--- src/rtl/ram_access_sequencer_pkg.sv ---
// RAM_shared_pkg: shared definitions for the SPI RAM access sequencer.
//   CMD_*        : 2-bit command codes placed in ram_din[ADDR_SIZE+1:ADDR_SIZE]
//   seq_state_e  : sequencer FSM state encoding
package RAM_shared_pkg;

    localparam logic [1:0] CMD_WR_ADDR = 2'b00;
    localparam logic [1:0] CMD_WR_DATA = 2'b01;
    localparam logic [1:0] CMD_RD_ADDR = 2'b10;
    localparam logic [1:0] CMD_RD_DATA = 2'b11;

    typedef enum logic [2:0] {
        IDLE,
        WADDR,
        WDATA,
        RADDR,
        RDATA,
        RWAIT,
        RESP
    } seq_state_e;

endpackage

--- src/rtl/ram_access_sequencer_rr_arb2.sv ---
// rr_arb2: two-input round-robin arbiter.
//   clk, rst        : clock, async active-high reset
//   valid0, valid1  : request lines
//   accept          : a grant was taken this cycle; advance the pointer
//   grant0, grant1  : combinational one-hot (or zero) grant
// last_grant resets to 1 so requester 0 wins the first contended cycle.
module rr_arb2 (
    input  logic clk,
    input  logic rst,
    input  logic valid0,
    input  logic valid1,
    input  logic accept,
    output logic grant0,
    output logic grant1
);

    logic last_grant;

    // A lone requester always wins; on contention the one not served last wins.
    always_comb begin
        grant0 = valid0 && (!valid1 || last_grant);
        grant1 = valid1 && (!valid0 || !last_grant);
    end

    always_ff @(posedge clk or posedge rst) begin
        if (rst)
            last_grant <= 1'b1;
        else if (accept)
            last_grant <= grant1;
    end

endmodule

--- src/rtl/ram_access_sequencer.sv ---
// ram_access_sequencer: shares a single-port SPI RAM between two word-level
// requesters, turning each accepted request into the RAM's command stream
// and returning exactly one response per request.
//   clk, rst                          : clock, async active-high reset
//   reqN_valid/wr/addr/wdata/ready    : requester N handshake (N = 0, 1)
//   ram_din, ram_rx_valid             : registered command word to the RAM
//   ram_dout, ram_tx_valid            : read data returned by the RAM
//   resp_valid/id/rdata/err           : one-cycle completion pulse
module ram_access_sequencer
    import RAM_shared_pkg::*;
#(
    parameter int ADDR_SIZE  = 8,
    parameter int RD_TIMEOUT = 15
) (
    input  logic                 clk,
    input  logic                 rst,
    input  logic                 req0_valid,
    input  logic                 req0_wr,
    input  logic [ADDR_SIZE-1:0] req0_addr,
    input  logic [ADDR_SIZE-1:0] req0_wdata,
    output logic                 req0_ready,
    input  logic                 req1_valid,
    input  logic                 req1_wr,
    input  logic [ADDR_SIZE-1:0] req1_addr,
    input  logic [ADDR_SIZE-1:0] req1_wdata,
    output logic                 req1_ready,
    output logic [ADDR_SIZE+1:0] ram_din,
    output logic                 ram_rx_valid,
    input  logic [ADDR_SIZE-1:0] ram_dout,
    input  logic                 ram_tx_valid,
    output logic                 resp_valid,
    output logic                 resp_id,
    output logic [ADDR_SIZE-1:0] resp_rdata,
    output logic                 resp_err
);

    localparam int              CW       = $clog2(RD_TIMEOUT + 1);
    localparam logic [CW-1:0]   CNT_LAST = CW'(RD_TIMEOUT - 1);

    seq_state_e state, state_next;

    logic                 grant0, grant1, accept;
    logic                 sel_id, sel_wr;
    logic [ADDR_SIZE-1:0] sel_addr, sel_wdata;

    logic                 id_q;
    logic [ADDR_SIZE-1:0] wdata_q;
    logic [CW-1:0]        cnt, cnt_next;

    logic                 rx_next;
    logic [ADDR_SIZE+1:0] din_next;
    logic                 resp_load;
    logic [ADDR_SIZE-1:0] rdata_next;
    logic                 err_next;

    rr_arb2 u_arb (
        .clk    (clk),
        .rst    (rst),
        .valid0 (req0_valid),
        .valid1 (req1_valid),
        .accept (accept),
        .grant0 (grant0),
        .grant1 (grant1)
    );

    always_comb begin
        req0_ready = (state == IDLE) && grant0;
        req1_ready = (state == IDLE) && grant1;
        accept     = req0_ready || req1_ready;
        sel_id     = grant1;
        sel_wr     = grant1 ? req1_wr    : req0_wr;
        sel_addr   = grant1 ? req1_addr  : req0_addr;
        sel_wdata  = grant1 ? req1_wdata : req0_wdata;
    end

    // Next-state logic. ram_din/ram_rx_valid are registered, so the command
    // word is produced for the state being entered, not the current one.
    // The address goes straight from the requester into ram_din on accept,
    // so only write data needs its own holding register.
    always_comb begin
        state_next = state;
        cnt_next   = cnt;
        rx_next    = 1'b0;
        din_next   = '0;
        resp_load  = 1'b0;
        rdata_next = '0;
        err_next   = 1'b0;
        case (state)
            IDLE: begin
                if (accept) begin
                    rx_next = 1'b1;
                    if (sel_wr) begin
                        state_next = WADDR;
                        din_next   = {CMD_WR_ADDR, sel_addr};
                    end else begin
                        state_next = RADDR;
                        din_next   = {CMD_RD_ADDR, sel_addr};
                    end
                end
            end
            WADDR: begin
                state_next = WDATA;
                rx_next    = 1'b1;
                din_next   = {CMD_WR_DATA, wdata_q};
            end
            WDATA: begin
                state_next = RESP;
                resp_load  = 1'b1;
            end
            RADDR: begin
                state_next = RDATA;
                rx_next    = 1'b1;
                din_next   = {CMD_RD_DATA, {ADDR_SIZE{1'b0}}};
            end
            RDATA: begin
                state_next = RWAIT;
                cnt_next   = '0;
            end
            RWAIT: begin
                // Data arriving on the final timeout cycle still counts.
                if (ram_tx_valid) begin
                    state_next = RESP;
                    resp_load  = 1'b1;
                    rdata_next = ram_dout;
                end else if (cnt == CNT_LAST) begin
                    state_next = RESP;
                    resp_load  = 1'b1;
                    rdata_next = '1;
                    err_next   = 1'b1;
                end else begin
                    cnt_next = cnt + 1'b1;
                end
            end
            RESP:    state_next = IDLE;
            default: state_next = IDLE;
        endcase
    end

    always_ff @(posedge clk or posedge rst) begin
        if (rst)
            state <= IDLE;
        else
            state <= state_next;
    end

    always_ff @(posedge clk or posedge rst) begin
        if (rst) begin
            cnt          <= '0;
            id_q         <= 1'b0;
            wdata_q      <= '0;
            ram_rx_valid <= 1'b0;
            ram_din      <= '0;
            resp_valid   <= 1'b0;
            resp_id      <= 1'b0;
            resp_rdata   <= '0;
            resp_err     <= 1'b0;
        end else begin
            cnt          <= cnt_next;
            ram_rx_valid <= rx_next;
            ram_din      <= din_next;
            resp_valid   <= resp_load;
            if (accept) begin
                id_q    <= sel_id;
                wdata_q <= sel_wdata;
            end
            if (resp_load) begin
                resp_id    <= id_q;
                resp_rdata <= rdata_next;
                resp_err   <= err_next;
            end
        end
    end

endmodule

--- config.mk ---
export PLATFORM = ihp-sg13g2
export DESIGN_NAME = ram_access_sequencer
export DESIGN_NICKNAME = d
export VERILOG_FILES = /design/src/rtl/ram_access_sequencer_pkg.sv /design/src/rtl/ram_access_sequencer_rr_arb2.sv /design/src/rtl/ram_access_sequencer.sv
export SDC_FILE = /design/constraint.sdc
export NUM_CORES = 1
export LEC_CHECK = 0
export BUFFER_PORTS_ARGS = -buffer_cell sg13g2_buf_2
export CAP_MARGIN = 10
export CORE_MARGIN = 35
export CORE_UTILIZATION = 54
export DETAILED_ROUTE_END_ITERATION = 8
export PLACE_DENSITY = 0.87
export SLEW_MARGIN = 30
export SYNTH_ARGS = -nofsm -noshare
export SYNTH_HDL_FRONTEND = slang
export SYNTH_SLANG_ARGS = --single-unit
--- constraint.sdc ---
create_clock -name clk -period 1.77 [get_ports clk]
set_input_delay 0.354 -clock clk [delete_from_list [all_inputs] [get_ports clk]]
set_output_delay 0.354 -clock clk [all_outputs]
set_load 0.02 [all_outputs]
; ---- After elaboration in Yosys (flattened, before gate mapping)
; Cells that the tools add are included.
[classes]
add_sub_neg = 1
n_mul = 0
n_div = 0
n_lt_le_gt_ge = 0
n_eq_ne = 10
shifts = 0
n_mux = 24
n_bitwise = 0
reduce_logical = 15
[ops]
columns = cell, n
row1 = $mux 8, 5
row2 = $pmux 10 s3, 1
row3 = $mux 10, 2
row4 = $pmux 3 s6, 1
row5 = $mux 3, 3
row6 = $mux 4, 2
row7 = $pmux 4 s2, 1
row8 = $eq 3x2->1 const B, 2
row9 = $eq 3x3->1 const B, 2
row10 = $mux 1, 6
row11 = $ne 2x2->1 const B, 3
row12 = $add 4x1->4 const B, 1
row13 = $eq 4x4->1 const B, 1
row14 = $logic_and 1x1->1, 4
row15 = $pmux 1 s2, 2
row16 = $eq 3x1->1 const B, 1
row17 = $logic_not 1->1, 3
row18 = $logic_not 3->1, 1
row19 = $logic_or 1x1->1, 3
row20 = $ne 3x3->1 const B, 1
row21 = $reduce_and 3->1, 1
row22 = $mux 2, 1
row23 = $reduce_and 2->1, 1
row24 = $reduce_bool 2->1, 1
row25 = $reduce_or 2->1, 1
[totals]
ff_bits = 39
latchBits = 0
ramBits = 0
mem_bits_ro = 0
in_bits = 47
out_inout_bits = 24
word_cells = 61
mem_count = 0

; ---- Logic depth before layout (Yosys ltp)
; Gate-level depths: netlist (run 1).
[logic_depth]
depth_word = 7
depth_mapped = 6

; ---- Cells and area by module
; A second synthesis (run 1) with hierarchy kept.
[unflattened]
hier_cells = 206
hier_area_um2 = 3425.2
[by_module_without_submodules]
columns = module, n_inst, cells_per_inst, area_per_inst_um2, seq_area_each_um2
row1 = ram_access_sequencer, 1, 197, 3312.8, 1861.6
row2 = rr_arb2, 1, 9, 112.5, 49.0

; ---- Least setup slack after synthesis (run 1)
; Ideal clock, no wire load.
[synth_path]
path_kind = input port to output port
start = input req1_valid
end = output req0_ready
arrival_time_ns = 0.813
path_slack_ns = 0.603
cell_stages = 3
path_cell_list = and2_1 > nor3_2 > buf_8
[synth_via]
elab_chain_cells = 4
[synth_rtl]
columns = element, line
row1 = "start, declared", ram_access_sequencer.sv:22  ; input logic req1_valid,
row2 = $logic_not 1->1, ram_access_sequencer_rr_arb2.sv:21  ; grant0 = valid0 && (!valid1 || last_grant);
row3 = $logic_or 1x1->1, ram_access_sequencer_rr_arb2.sv:21
row4 = $logic_and 1x1->1, ram_access_sequencer_rr_arb2.sv:21
row5 = $logic_and 1x1->1, ram_access_sequencer.sv:67  ; req0_ready = (state == IDLE) && grant0;
row6 = "end, declared", ram_access_sequencer.sv:21  ; output logic req0_ready,
; Every way passes these cells.

; ---- Worst setup path after layout (run 1)
[layout_path]
start = register state[0]
end = output req0_ready
[layout_via]
elab_chain_cells = 2
[layout_rtl]
columns = element, line
row1 = "start, declared", ram_access_sequencer.sv:40  ; seq_state_e state, state_next;
row2 = "start signal, assigned", ram_access_sequencer.sv:143  ; state <= state_next;
row3 = $logic_not 3->1, ram_access_sequencer.sv:67
row4 = $logic_and 1x1->1, ram_access_sequencer.sv:67
; Every way passes these cells.

==> results of run 1 <==
stage by stage:
stage                     hold slack, ns  total power [mW]  util [%]  worst slack [ns]
final                              0.296              3.16      72.9             0.323
after global routing               0.294              3.31      72.9             0.246
after CTS                          0.297              3.18      72.9             0.315
after detailed placement           0.285              2.81      70.4             0.507
after global placement             0.276              2.77      70.4             0.522
after floorplan                    0.266              2.46         -             0.529
cells in the mapped netlist:
library cell and count:
o21ai_1 12, a221oi_1 1, nor3_1 4, buf_1 1, nor3_2 2, mux2_1 2
buf_4 1, inv_1 22, dfrbpq_1 39, nand2_1 27, buf_8 1, nor2_1 6
or3_1 1, nand2b_2 1, a22oi_1 26, a21o_1 7, or4_1 1, inv_4 1
nand3b_1 3, buf_2 4, nor2b_1 6, and2_1 3, a21oi_1 2, nand2b_1 3
xor2_1 1, nand3_1 4
worst paths after layout:
path,end,cells past startpoint
worst max-delay path,req0_ready,3
min in group asynchronous,wdata_q[7],2
worst min-delay path,wdata_q[4],2
worst max register to register,ram_din[7],5
worst min register to register,wdata_q[4],2
max in group asynchronous,wdata_q[4],3
sequential cells by signal, summed over array words and instances (netlist names):
signal and flops:
ram_rx_valid 1, u_arb.last_grant 1, wdata_q 8, cnt 4, ram_din 10, resp_rdata 8
resp_valid 1, resp_err 1, resp_id 1, state 3, id_q 1
logic make-up (layout without fill, tap and decap cells):
family	after synthesis	after routing	synth area share (%)
mux	2	2	1.13
flops	39	39	59.3
buf+inv	30	118	6.59
compound gates	48	48	15.9
xor+xnor	1	1	0.451
simple gates	61	61	16.6
power by group through the flow:
stage          Combinational, mW  Sequential (mW)  Clock, mW
5_1_grt                     1.01             1.89      0.405
4_1_cts                    0.935             1.87      0.379
6_report                   0.917             1.87      0.371
3_5_place_dp               0.931             1.88          0
2_1_floorplan              0.495             1.96          0
3_3_place_gp               0.896             1.87          0
final cells by class:
| class | count | area (um2) | share of cell area [%] |
|---|---|---|---|
| clock buffer | 9 | 131 | 3.25 |
| sequential | 39 | 1910 | 47.5 |
| multi-input combinational | 112 | 1100 | 27.3 |
| timing repair buffer | 85 | 744 | 18.5 |
| inverter | 23 | 131 | 3.25 |
| clock inverter | 1 | 5.44 | 0.135 |
per-layer routing:
layer / GRT usage [%] / vias to the layer above / share of wire, % / wire, um
Metal1: - / 827 / - / -
Metal2: 12.7 / 661 / 60 / 4680
Metal3: 6.98 / 17 / 39 / 3070
Metal4: 0 / 0 / 0.86 / 67
Metal5: 0 / - / 0 / 0
cells in the final DEF (no fill, tap or decap):
cell      instances
nand2_1          27
buf_4             9
and2_1            3
inv_4             1
nor3_2            2
xor2_1            1
nor2_1            6
o21ai_1          12
inv_1            23
nand2b_2          1
nand3b_1          3
buf_1            15
or4_1             1
a221oi_1          1
buf_2            70
a21o_1            7
or3_1             1
nand3_1           4
a21oi_1           2
nand2b_1          3
nor2b_1           6
dfrbpq_1         39
mux2_1            2
nor3_1            4
a22oi_1          26
worst max-delay path, stage by stage, from the launching register on:
cell and delay, ns:
dfrbpq_1 0.23, or3_1 0.23, nor3_2 0.23, buf_2 0.18
==> results_dict.tcl, run 1 <==
set metrics [dict create \
    status "finished clean" \
    worst_pin_slew_ns 0.362 \
    worstPathArrival_ns 1.09 \
    switching_share_pct 26.8 \
    critPathLaunch "state[0]" \
    row_count 19 \
    die_h_um 147 \
    p_int_mw 2.31 \
    setup_viol 0 \
    die_area_mm2 0.0217 \
    end_kind "output pin" \
    clk_pin_slew_ns 0.04 \
    fillCellCount 264 \
    cts_setup_buffers 0 \
    first_pass_iters 4 \
    fin_setup_tns_ns 0 \
    totalWireLength_um 7820 \
    finalHoldViolCount 0 \
    drt_iter0_markers 80 \
    r2r_start "state[0]" \
    wl_per_cell_um 29.1 \
    hpwl_um 6610 \
    synthesis.nets 228 \
    vias 1505 \
    cts_buffers 9 \
    drv_slew 0 \
    synth_seq_cells 39 \
    place.gp.congestion 0.564 \
    coreArea_mm2 0.00552 \
    grt_pass1_vias 1511 \
    max_freq_ghz 0.691 \
    cts_resized 0 \
    grt_start_max_net_pins 9 \
    p_leak_nw 117 \
    grt_overflow 0 \
    finalNonFillerCells 269 \
    final_nets 317 \
    drc_errors 0 \
    globalRouteTotalUtil_pct 4.76 \
    crit_required_ns 1.42 \
    pwr-share-clk_pct 11.8 \
    die_x_um 147 \
    port_buffers 70 \
    power.density_mw_per_mm2 785 \
    yosysTopAreaCell "dfrbpq_1" \
    hold_buffers 0 \
    yosysWarnings 1 \
    final_cell_area_mm2 0.00402 \
    setup.worst_path.class "flop to output pin" \
    insertion_delay_ns 0.22 \
    cts_tree "built" \
    netSwitchingPower_mw 0.847 \
    power.share.sequential_pct 59.2 \
    yosysSeqAreaShare_pct 59.3 \
    ios 71 \
    fin_crit_sh_pct 81.7 \
    drv_fanout 0 \
    worstHoldPathType "flop to flop" \
    rsz0062_at_grt "false" \
    maxCapViolCount 0 \
    start_util_pct 58.4 \
    syn_to_final_growth_pct 24.8 \
    slew-limit-headroom_pct 85.5 \
    place_inst 259 \
    grt_pass1_wl_um 11100 \
    antenna_cells 0 \
    htree_levels 3 \
    cts-root-buf "buf_4" \
    ys_types 26 \
    tap_cells 0 \
    syn_inst 181 \
    placedInstanceArea_mm2 0.00388 \
    min_period_ns 1.45 \
    finClkSkew_ns 0.00439 \
    netlist_top_cells_area "dfrbpq_1 59%, a22oi_1 8.8%, nand2_1 6.1%, inv_1 3.7%, o21ai_1 3.4%" \
    ff2ff_setup_slack_ns 0.53 \
    postRouteAntennaNets 0 \
    clkSinkCount 39 \
    power_frac_comb_pct 29.1 \
    worstPathMaxFanout 8 \
    critPathLaunchType "flop" \
    synth_top_area_share_pct 59.3 \
    clock_path_buffers 2 \
    avgSynthCellArea_um2 17.8 \
    hold_start "wdata_q[4]" \
    drive_gt1_share_pct 30.9 \
    syn_area_mm2 0.00322 \
    ir_drop_v 0.00520 \
    antenna_found_initial 0 \
    detail_route.vias_per_cell 5.59 \
]
No activity file was read; power rests on OpenSTA's default activity.
==> inputs of run 2 (changes only) <==
--- a/config.mk
+++ b/config.mk
@@ -8,9 +8,9 @@
 export BUFFER_PORTS_ARGS = -buffer_cell sg13g2_buf_2
 export CAP_MARGIN = 10
 export CORE_MARGIN = 35
-export CORE_UTILIZATION = 54
+export CORE_UTILIZATION = 45
 export DETAILED_ROUTE_END_ITERATION = 8
-export PLACE_DENSITY = 0.87
+export PLACE_DENSITY = 0.77
 export SLEW_MARGIN = 30
 export SYNTH_ARGS = -nofsm -noshare
 export SYNTH_HDL_FRONTEND = slang
==> constraint.sdc (replaced) <==
create_clock -name clk -period 1.25 [get_ports clk]
set_input_delay 0.25 -clock clk [delete_from_list [all_inputs] [get_ports clk]]
set_output_delay 0.25 -clock clk [all_outputs]
set_load 0.02 [all_outputs]
==> results_dict.tcl, run 2 (same netlist as run 1, synthesis figures left out) <==
set metrics [dict create \
    status "finished clean" \
    metal3WireLength_um 3080 \
    port_buffers 70 \
    drv_slew 0 \
    metal2Wirelength_um 4230 \
    vias 1535 \
    p_leak_nw 189 \
    ios 71 \
    whs_ns 0.201 \
    mostFrequentLayoutCell "buf_2" \
    largest_register_ffs 10 \
    largest_registers "ram_din: 10 flops, resp_rdata: 8 flops, wdata_q: 8 flops" \
    routed-wl-metal4_um 197 \
    setup.worst_path.class "flop to output pin" \
    power.density_mw_per_mm2 1100 \
    ff_latch_area_mm2 0.00191 \
    postRouteAntennaNets 0 \
    drive_gt1_share_pct 32.1 \
    die_area_mm2 0.0239 \
    whs_path_depth 3 \
    setup_viol 0 \
    grt_pass1_vias 1594 \
    critPathLaunch "state[1]" \
    row_count 21 \
    detail_route.vias_per_cell 5.66 \
    cts_tree "built" \
    grt_overflow 0 \
    crit_chain "or3_1 -> nor3_2 -> buf_2" \
    die_h_um 155 \
    cp_top_family "simple AND/OR/NAND/NOR gates" \
    grt_start_max_net_pins 9 \
    globalRouteTotalUtil_pct 4.17 \
    end_kind "output pin" \
    cpMaxStageDelayCell "dfrbpq_1" \
    hold_buffers 0 \
    start_util_pct 48.0 \
    clkSinkCount 39 \
    r2r_start "state[0]" \
    r2r_cells 5 \
    drt_iter0_markers 73 \
    antenna_cells 0 \
    clk_pin_slew_ns 0.04 \
    tap_cells 0 \
    final_nets 319 \
    multi_input_area_mm2 0.00110 \
    power.total_mw 4.45 \
    drv_fanout 0 \
    slew-limit-headroom_pct 85.9 \
    cts-root-buf "buf_4" \
    clock_path_buffers 2 \
    antenna_found_initial 0 \
    max_flop_register "ram_din" \
    hpwl_um 6310 \
    grt_pass1_wl_um 10700 \
    finalHoldViolCount 0 \
    fillCellCount 357 \
    place.gp.congestion 0.505 \
    coreArea_mm2 0.00671 \
    min_period_ns 1.17 \
    critPathLaunchType "flop" \
    crit_required_ns 1.00 \
    totalWireLength_um 7520 \
    critical_path_depth 3 \
    first_pass_iters 4 \
    critPathBufInv 1 \
    worstPathArrival_ns 0.92 \
    syn_to_final_growth_pct 25.5 \
    hold_start "ram_dout[1]" \
    drc_errors 0 \
    wl_per_cell_um 27.7 \
    insertion_delay_ns 0.22 \
    maxCapViolCount 0 \
    finClkSkew_ns 0.00347 \
    htree_levels 3 \
    cts_buffers 9 \
    die_x_um 155 \
    layout_common_cells "74 x buf_2, 39 x dfrbpq_1, 27 x nand2_1, 26 x a22oi_1, 23 x inv_1" \
    max_freq_ghz 0.852 \
    rsz0062_at_grt "true" \
    fin_crit_sh_pct 93.9 \
    ir_drop_v 0.00649 \
    worstHoldPathType "input pin to flop" \
    max_stage_delay_ns 0.22 \
    worstPathMaxFanout 6 \
    worst_pin_slew_ns 0.354 \
]
-- run 2: changes by cell type in the layout (fill, tap and decap cells not counted) --
cell	before	now
buf_1	15	13
buf_2	70	74
-- run 2: per-layer routing --
layer / GRT usage (%) / up-vias / part of all wire, %
Metal1: - / 831 / -
Metal2: 10.9 / 670 / 56
Metal3: 6.26 / 34 / 41
Metal4: 0 / 0 / 2.6
Metal5: 0 / - / 0
-- run 2: cell type report --
type                            count  area share [%]
Clock buffer                        9            3.23
Multi-Input combinational cell    112            27.2
Timing Repair Buffer               87            18.9
Inverter                           23            3.23
Sequential cell                    39            47.3
Clock inverter                      1           0.135
-- run 2: power breakdown --
part	switching (mW)	internal, mW
sequential	0.180	2.46
clock	0.257	0.266
combinational	0.732	0.558
total	1.17	3.28
-- run 2: worst reg2reg max path, stage delays in order (launching register included) --
cell and delay (ns):
dfrbpq_1 0.23, buf_1 0.15, nor2b_1 0.13, nor2b_1 0.34, a22oi_1 0.13, o21ai_1 0.06
-- run 2: timing repair --
item	in CTS	in global routing
setup buffers	2	0
gates resized for setup	0	3
setup endpoints to repair	2	8
pin swaps	2	0
-- run 2: final timing paths --
check	slack (ns)	end
worst min register to register	0.29	wdata_q[5]
max in group asynchronous	0.59	wdata_q[4]
worst max register to register	0.08	ram_din[7]
min in group asynchronous	0.37	ram_din[8]
worst max-delay path	0.08	req1_ready
worst min-delay path	0.20	resp_rdata[1]
-- run 2: through the flow --
stage	util, %	instances	setup TNS [ns]	setup slack, ns	area, um2
CTS	60.2	271	0	0.0597	4040
detailed placement	57.9	259	0	0.108	3880
floorplan	-	181	0	0.113	3220
finish	60.3	271	0	0.0757	4040
global route	60.3	271	-0.00138	-0.00138	4040
global placement	57.9	259	0	0.138	3880
==> inputs of run 3 (changes only) <==
--- a/config.mk
+++ b/config.mk
@@ -7,11 +7,12 @@
 export LEC_CHECK = 0
 export BUFFER_PORTS_ARGS = -buffer_cell sg13g2_buf_2
 export CAP_MARGIN = 10
+export CORE_ASPECT_RATIO = 0.75
 export CORE_MARGIN = 35
-export CORE_UTILIZATION = 45
+export CORE_UTILIZATION = 46
 export DETAILED_ROUTE_END_ITERATION = 8
-export PLACE_DENSITY = 0.77
-export SLEW_MARGIN = 30
+export PLACE_DENSITY = 0.78
 export SYNTH_ARGS = -nofsm -noshare
 export SYNTH_HDL_FRONTEND = slang
+export SYNTH_HIERARCHICAL = 1
 export SYNTH_SLANG_ARGS = --single-unit
==> results_dict.tcl, run 3 <==
set metrics [dict create \
    worstPathArrival_ns 0.96 \
    hold_buffers 0 \
    syn_inst 206 \
    max_freq_ghz 0.830 \
    antenna_found_initial 0 \
    yosysSeqAreaShare_pct 55.8 \
    largest_register_ffs 10 \
    die_x_um 170 \
    final_nets 351 \
    whs_path_depth 3 \
    tap_cells 0 \
    insertion_delay_ns 0.22 \
    drt_iter0_markers 68 \
    hpwl_um 6780 \
    cts_tree "built" \
    status "finished clean" \
    synth_seq_cells 39 \
    holdPathEnd "resp_rdata[2]" \
    cts_buffers 9 \
    vias 1691 \
    final_cell_area_mm2 0.00437 \
    layout_common_cells "73 x buf_2, 37 x dfrbpq_1, 30 x inv_1, 24 x nand2_1, 18 x buf_1" \
    avgSynthCellArea_um2 16.6 \
    port_buffers 70 \
    setup_viol 0 \
    synth_top_area_share_pct 55.8 \
    cts-root-buf "buf_4" \
    r2r_start "u_arb/last_grant" \
    syn_area_mm2 0.00343 \
    yosysWarnings 4 \
    finClkSkew_ns 0.00488 \
    grt_start_max_net_pins 9 \
    synth_common_cells "39 x dfrbpq_1, 29 x inv_1, 24 x nand2_1, 17 x o21ai_1, 16 x a21oi_1" \
    largest_registers "ram_din: 10 flops, resp_rdata: 8 flops, wdata_q: 8 flops" \
    totalWireLength_um 8220 \
    r2r-end "ram_din[3]" \
    hold_start "ram_dout[2]" \
    drv_fanout 0 \
    detail_route.vias_per_cell 5.58 \
    crit_required_ns 1.00 \
    coreArea_mm2 0.00714 \
    clkSinkCount 39 \
    antenna_cells 0 \
    globalRouteTotalUtil_pct 4.46 \
    maxCapViolCount 0 \
    row_count 19 \
    ios 71 \
    drv_slew 0 \
    first_pass_iters 4 \
    placedInstanceArea_mm2 0.00420 \
    critPathLaunchType "flop" \
    postRouteAntennaNets 0 \
    place.gp.congestion 0.522 \
    htree_levels 3 \
    start_util_pct 48.0 \
    finalHoldViolCount 0 \
    slew-limit-headroom_pct 87.8 \
    fin_util_pct 61.3 \
    syn_to_final_growth_pct 27.6 \
    grt_overflow 0 \
    synthesis.nets 253 \
    ff2ff_setup_slack_ns 0.11 \
    rsz0062_at_grt "true" \
    netlist_top_cells_area "dfrbpq_1 56%, nand2_1 5.1%, inv_1 4.6%, o21ai_1 4.5%, a21oi_1 4.2%" \
    die_area_mm2 0.0246 \
    ir_drop_v 0.0103 \
    p_leak_nw 198 \
    ys_types 30 \
    clock_path_buffers 2 \
    grt_pass1_vias 1794 \
    yosysMostFrequentCell "dfrbpq_1" \
    worstPathMaxFanout 7 \
    drive_gt1_share_pct 31.7 \
    clk_pin_slew_ns 0.04 \
    setup.worst_path.class "flop to output pin" \
    drc_errors 0 \
    end_kind "output pin" \
    wl_per_cell_um 27.1 \
    min_period_ns 1.21 \
    r2r_cells 7 \
    worst_pin_slew_ns 0.307 \
    grt_pass1_wl_um 12000 \
    fin_crit_sh_pct 96.4 \
    worstHoldPathType "input pin to flop" \
    mostFrequentLayoutCell "buf_2" \
    yosysTopAreaCell "dfrbpq_1" \
    max_flop_register "ram_din" \
    die_h_um 145 \
    synthFlopType "dfrbpq_1" \
    power.density_mw_per_mm2 1020 \
]
[run 3: changes by cell type in the layout (fill, tap and decap cells not counted), sizes merged, moves of 5 or more]
cell / before / now
a221oi: 1 / 9
o21ai: 12 / 17
inv: 24 / 31
a22oi: 26 / 9
nor2b: 6 / 12
buf: 96 / 106
a21oi: 2 / 16
[run 3: per-stage QoR]
step / power (mW) / hold slack (ns) / worst slack, ns / std cells / TNS (ns)
after global placement: 3.90 / 0.277 / 0.100 / 289 / 0
final: 4.46 / 0.198 / 0.0446 / 303 / 0
after floorplan: 3.40 / 0.262 / 0.131 / 206 / 0
after CTS: 4.47 / 0.191 / -0.00669 / 301 / -0.00669
after global routing: 4.69 / 0.181 / -0.0584 / 303 / -0.0584
after detailed placement: 3.94 / 0.277 / -0.0530 / 290 / -0.145
[run 3: worst max-delay path by stage]
| stage | startpoint | end | cells past startpoint |
|---|---|---|---|
| after floorplan | rst | cnt[0] | 1 |
| after global placement | req0_valid | wdata_q[5] | 9 |
| after detailed placement | req0_valid | ram_din[4] | 9 |
| after CTS | u_arb/last_grant | req1_ready | 6 |
| after global routing | u_arb/last_grant | req1_ready | 6 |
| final | u_arb/last_grant | req1_ready | 6 |
[run 3: timing repair]
| action | in CTS | in global routing |
|---|---|---|
| setup buffers | 1 | 2 |
| setup endpoints to repair | 2 | 11 |
| resized for setup | 0 | 4 |
| pin swaps | 1 | 2 |
[run 3: cell families after synthesis]
| family | share of synthesized area (%) |
|---|---|
| AO/OA/AOI/OAI | 18.4 |
| XOR/XNOR | 0.424 |
| buffers and inverters | 7.84 |
| flip-flops | 55.8 |
| multiplexers | 0.530 |
| AND/OR/NAND/NOR | 17.1 |
[run 3: power by group]
part	internal (mW)	switching [mW]	total, mW
Clock	0.266	0.260	0.526
Sequential	2.40	0.192	2.59
Combinational	0.585	0.757	1.34
Total	3.25	1.21	4.46
[run 3: per-layer routing]
metal | vias to the layer above | wire, um | track usage (%)
Metal1 | 918 | - | -
Metal3 | 21 | 3900 | 7.79
Metal4 | 0 | 116 | 0
Metal5 | - | 0 | 0
Metal2 | 752 | 4210 | 10.3
[run 3: critical path, cell delays in order (launching register included)]
cell and delay (ns):
dfrbpq_2 0.19, nand2b_1 0.08, and2_2 0.12, buf_4 0.11
nand2_2 0.08, inv_1 0.05, buf_2 0.10
[run 3: cell type report]
class	instances	area (um2)
flip-flops and latches	39	1910
inverters	30	165
clock inverters	1	5.44
fillers	386	2770
multi-input cells	127	1250
repair buffers	97	907
clock buffers	9	131
